<file path="config.mk">
export PLATFORM = ihp-sg13g2
export DESIGN_NAME = seq_divider
export DESIGN_NICKNAME = d
export VERILOG_FILES = /design/src/rtl/seq_divider.sv
export SDC_FILE = /design/constraint.sdc
export NUM_CORES = 1
export LEC_CHECK = 0
export BUFFER_PORTS_ARGS = -buffer_cell sg13g2_buf_2
export CORE_ASPECT_RATIO = 1.2
export CORE_UTILIZATION = 50
export CTS_CLUSTER_DIAMETER = 50
export DETAILED_ROUTE_END_ITERATION = 8
export GPL_TIMING_DRIVEN = 0
export PLACE_DENSITY = 0.71
export SKIP_LAST_GASP = 1
export SYNTH_ARGS = -nofsm -noshare
export SYNTH_HDL_FRONTEND = slang
export SYNTH_SLANG_ARGS = --single-unit
</file>
<file path="constraint.sdc">
create_clock -name clk -period 1.6 [get_ports clk]
set_input_delay 0.32 -clock clk [delete_from_list [all_inputs] [get_ports clk]]
set_output_delay 0.32 -clock clk [all_outputs]
set_load 0.005 [all_outputs]
</file>
<file path="src/rtl/seq_divider.sv">
// rtl/seq_divider.sv - signed 8-bit radix-2 restoring sequential divider
//
// Purpose : divides two signed 8-bit operands by restoring division on their
//           magnitudes (one quotient bit per clock, MSB first), then applies the
//           sign fix. Quotient truncates toward zero and the remainder takes the
//           sign of the dividend.
// Ports   : clk         - rising-edge clock
//           rst         - asynchronous active-high reset
//           start       - request a division (ignored while busy)
//           dividend    - signed numerator, sampled on the capture edge only
//           divisor     - signed denominator, sampled on the capture edge only
//           busy        - high in RUN and FIX
//           done        - one-cycle result-valid pulse
//           quotient    - registered signed quotient
//           remainder   - registered signed remainder
//           div_by_zero - only with DIV_ZERO_DETECT_EN: high in the done cycle
//                         of a divide by zero
// Config  : DIV_ZERO_DETECT_EN - when defined, a zero divisor skips the
//           iterations and finishes on the capture edge with q=8'hFF,
//           r=dividend. When undefined, a zero divisor runs the normal sequence.

module seq_divider (
  input  logic       clk,
  input  logic       rst,
  input  logic       start,
  input  logic [7:0] dividend,
  input  logic [7:0] divisor,
  output logic       busy,
  output logic       done,
  output logic [7:0] quotient,
  output logic [7:0] remainder
`ifdef DIV_ZERO_DETECT_EN
  ,
  output logic       div_by_zero
`endif
);

  typedef enum logic [1:0] {IDLE, RUN, FIX, DONE} state_t;

  state_t     state, state_nxt;
  logic [2:0] cnt;
  logic [8:0] prem;      // partial remainder
  logic [7:0] qsh;       // dividend magnitude shifting out, quotient bits shifting in
  logic [7:0] dvs;       // divisor magnitude
  logic       neg_q;
  logic       neg_r;

  logic       capture;
  logic       zero_div;
  logic [8:0] shifted;
  logic [9:0] diff;
  logic       fits;

  function automatic logic [7:0] mag(input logic [7:0] v);
    return v[7] ? (~v + 8'd1) : v;
  endfunction

  assign capture = start && (state == IDLE || state == DONE);

`ifdef DIV_ZERO_DETECT_EN
  assign zero_div = (divisor == 8'h00);
`else
  assign zero_div = 1'b0;
`endif

  // Trial subtraction. A set bit shifted out of prem[8] means the shifted value
  // certainly exceeds the divisor, so it also counts as a fit.
  assign shifted = {prem[7:0], qsh[7]};
  assign diff    = {1'b0, shifted} - {2'b00, dvs};
  assign fits    = prem[8] | ~diff[9];

  always_ff @(posedge clk or posedge rst) begin
    if (rst) begin
      state <= IDLE;
    end else begin
      state <= state_nxt;
    end
  end

  always_comb begin
    state_nxt = state;
    busy      = 1'b0;
    done      = 1'b0;
    case (state)
      IDLE: begin
        if (capture) state_nxt = zero_div ? DONE : RUN;
      end
      RUN: begin
        busy = 1'b1;
        if (cnt == 3'd7) state_nxt = FIX;
      end
      FIX: begin
        busy      = 1'b1;
        state_nxt = DONE;
      end
      DONE: begin
        done = 1'b1;
        if (capture) state_nxt = zero_div ? DONE : RUN;
        else         state_nxt = IDLE;
      end
      default: state_nxt = IDLE;
    endcase
  end

  always_ff @(posedge clk or posedge rst) begin
    if (rst) begin
      cnt       <= 3'd0;
      prem      <= 9'd0;
      qsh       <= 8'd0;
      dvs       <= 8'd0;
      neg_q     <= 1'b0;
      neg_r     <= 1'b0;
      quotient  <= 8'h00;
      remainder <= 8'h00;
    end else if (capture) begin
      cnt   <= 3'd0;
      prem  <= 9'd0;
      qsh   <= mag(dividend);
      dvs   <= mag(divisor);
      neg_q <= dividend[7] ^ divisor[7];
      neg_r <= dividend[7];
      if (zero_div) begin
        quotient  <= 8'hFF;
        remainder <= dividend;
      end
    end else if (state == RUN) begin
      prem <= fits ? diff[8:0] : shifted;
      qsh  <= {qsh[6:0], fits};
      cnt  <= cnt + 3'd1;
    end else if (state == FIX) begin
      quotient  <= neg_q ? (~qsh + 8'd1) : qsh;
      remainder <= neg_r ? (~prem[7:0] + 8'd1) : prem[7:0];
    end
  end

`ifdef DIV_ZERO_DETECT_EN
  // Only the cycle after a zero-divisor capture is a done cycle for it.
  always_ff @(posedge clk or posedge rst) begin
    if (rst) begin
      div_by_zero <= 1'b0;
    end else begin
      div_by_zero <= capture && zero_div;
    end
  end
`endif

endmodule

</file>
==> summary.txt <==
clock latency on the worst-skew pair = 0.23 ns
crit path kind = reg2reg
max-slew violation count = 0
CP Data Arrival Time = 1.66 ns
Hold Path Depth = 2
grt total ovfl = 0
CTS Hold Bufs = 0
fin cells = 439
Total Power = 5.878 mW
largest net degree at the start of global routing = 9
# IOs = 37
die area = 19150 um2
total wire length = 10290 um
CTS tree = done
critical path's largest stage delay = 0.22 ns
max-fanout violation count = 0
Peak VDD IR = 7992 uV
clk sinks = 48
Final setup viols = 0
Max Fclk = 0.6449 GHz
Worst-Margin Slew = 0.2275 ns
RSZ-0062 raised after global routing = true
Synth top area share = 0.4408
DRT antenna net count = 0
Commonest cells post-synth = o21ai_1, dfrbpq_1, nand2_1
clock slew seen by the registers of the worst setup and hold paths = 0.05 ns
vias per inst = 6.187
IO buf count = 35
Post-Place Cell Area = 5848 um2
sequential element share of the synthesized area = 0.4408
first-pass GRT wire length = 16410 um
final setup TNS = 0 ns
Final Cell Area = 6156 um2
ys flop type = dfrbpq_1
initial antenna violation count = 0
Critical Path Fanout Max = 7
TritonCTS Buffers = 9
total global-route track usage = 0.07621
Synth-to-Final Area Change = 15.41%
share of cells above drive strength 1 = 0.1458
Pint = 3.921 mW
Min-Delay Path Class = reg2reg
PwrDens = 954.7 nW/um2
Placeable Area = 10260 um2
Nets = 460
Synth Register Bits = 48
reg2reg path depth = 10
initial core utilization = 0.5199
dpl cells = 418
final RePlAce weighted congestion = 0.4953
chip height = 148.1 um
Die X = 129.3 um
Cell Area, Synth = 5334 um2
Max Cap Viol = 0
CP endpoint kind = flip-flop
synth warn = 1
CP cell instances = buf_16 -> nand2b_1 -> a221oi_1 -> o21ai_1 -> buf_2 -> o21ai_1 -> buf_1 -> a21o_2 -> nand4_1 -> nand4_1
wire per inst = 23.44 um
max_slew headroom = 0.9093
Critical Path RT = 1.71 ns
drt first pass iters = 4
P_sw = 1.956 mW
HPWL after DPL = 8010 um
Worst Skew = 0.006144 ns
Lkg Pwr = 286.7 nW
final-report hold violation count = 0
most frequent cell after synthesis = o21ai_1
Placement Rows = 29
CTS max path bufs = 2
Synth area leaders = dfrbpq_1, o21ai_1, nand2_1, xnor2_1, xor2_1
Seq pwr share = 0.465
Cells after Synth = 356
htree depth = 3
antenna fix cells = 0
combinational power share = 0.458
Avg Synthesized Cell Area = 14.98 um2
syn nets = 375
critical path launch point type = flip-flop
DR DRC count = 0
cell taking the most area after synthesis = dfrbpq_1
via count = 2716
drt first-iter violations = 177
tap cells = 0
CP max-delay cell = dfrbpq_2
Clk pwr share = 0.078
Sw Ratio = 0.3328
via count of the first global-routing pass = 2661
final critical-path share of the clock period = 0.9692
crit path time final = 1.551 ns
Yosys cell types = 30
CTS root buf = buf_4
outcome = finished, final reports clean
[through the flow]
step,setup slack (ns),utilization,hold slack (ns)
final,0.04927,0.6000,0.2847
after global routing,-0.05665,0.6000,0.2829
after CTS,0.002983,0.5903,0.2820
after detailed placement,-0.3504,0.5699,0.2752
after global placement,-0.1410,0.5508,0.2711
after floorplan,0.2053,-,0.2699
[logic make-up (layout without fill, tap and decap cells)]
logic type | count (synthesis) | in the layout | share of synthesized area
xor+xnor | 34 | 34 | 0.09252
compound gates | 76 | 76 | 0.1353
mux | 3 | 3 | 0.01020
simple gates | 162 | 162 | 0.2670
buf+inv | 33 | 116 | 0.05409
flops | 48 | 48 | 0.4408
[power by group through the flow]
stage / logic, mW / clock network, mW / registers [mW]
finish: 2.69 / 0.456 / 2.73
global placement: 2.31 / 0 / 2.72
detailed placement: 2.46 / 0 / 2.74
global route: 2.99 / 0.507 / 2.79
CTS: 2.57 / 0.466 / 2.72
floorplan: 1.80 / 0 / 2.66
[layer usage]
metal	routed length, um	share of wire	vias up	track usage
Metal1	-	-	1431	-
Metal2	5504	0.53	1178	0.1993
Metal3	4165	0.40	102	0.1111
Metal4	584	0.057	5	0.003611
Metal5	35	0.0034	-	0
[area by class of cell]
type	instances	area (um2)
Multi-Input combinational cell	275	2711
Buffer	18	176.0
Fill cell	577	4104
Sequential cell	48	2353
Clock buffer	9	130.6
Timing Repair Buffer	77	720.3
Inverter	12	65.32
[path summary, 6_finish.rpt]
check	from	to	slack (ns)
max	prem[0]$_DFFE_PP0P_	prem[1]$_DFFE_PP0P_	0.05
min in group asynchronous	rst	prem[6]$_DFFE_PP0P_	0.58
min	remainder[1]$_DFFE_PP0P_	remainder[1]$_DFFE_PP0P_	0.28
min reg2reg	remainder[1]$_DFFE_PP0P_	remainder[1]$_DFFE_PP0P_	0.28
max in group asynchronous	rst	remainder[3]$_DFFE_PP0P_	0.46
max reg2reg	prem[0]$_DFFE_PP0P_	prem[1]$_DFFE_PP0P_	0.05
[placed cells by master, fill, tap and decap left out, types with 9 or more instances in the layout]
master | Yosys | final
nand2_1 | 48 | 48
a22oi_1 | 10 | 10
a21oi_1 | 12 | 12
o21ai_1 | 51 | 51
nand3_1 | 17 | 17
inv_1 | 12 | 12
buf_1 | 13 | 46
nor2_1 | 16 | 16
dfrbpq_1 | 48 | 47
xnor2_1 | 20 | 20
nand4_1 | 17 | 17
and2_1 | 9 | 9
buf_4 | 5 | 16
xor2_1 | 14 | 14
buf_2 | 1 | 38
nor2b_1 | 22 | 21
[worst max-delay path, delay by kind of cell (launching register included)]
kind / cells / cell delay [ns]
AOI/OAI and AO/OA: 4 / 0.61
buffers and inverters: 3 / 0.30
DFF: 1 / 0.22
and+or+nand+nor: 3 / 0.30
[state kept, by name, summed over array words and instances (netlist names)]
name / flops
prem: 9
cnt: 3
neg_r: 1
qsh: 8
neg_q: 1
dvs: 8
remainder: 8
state: 2
quotient: 8
[what timing repair did]
item / in CTS / in global routing
setup buffers: 8 / 7
pin swaps: 10 / 14
gates resized for setup: 9 / 11
hold endpoints to repair: 0 / 0
setup endpoints to repair: 10 / 10
(Power assumes the default switching activity.)
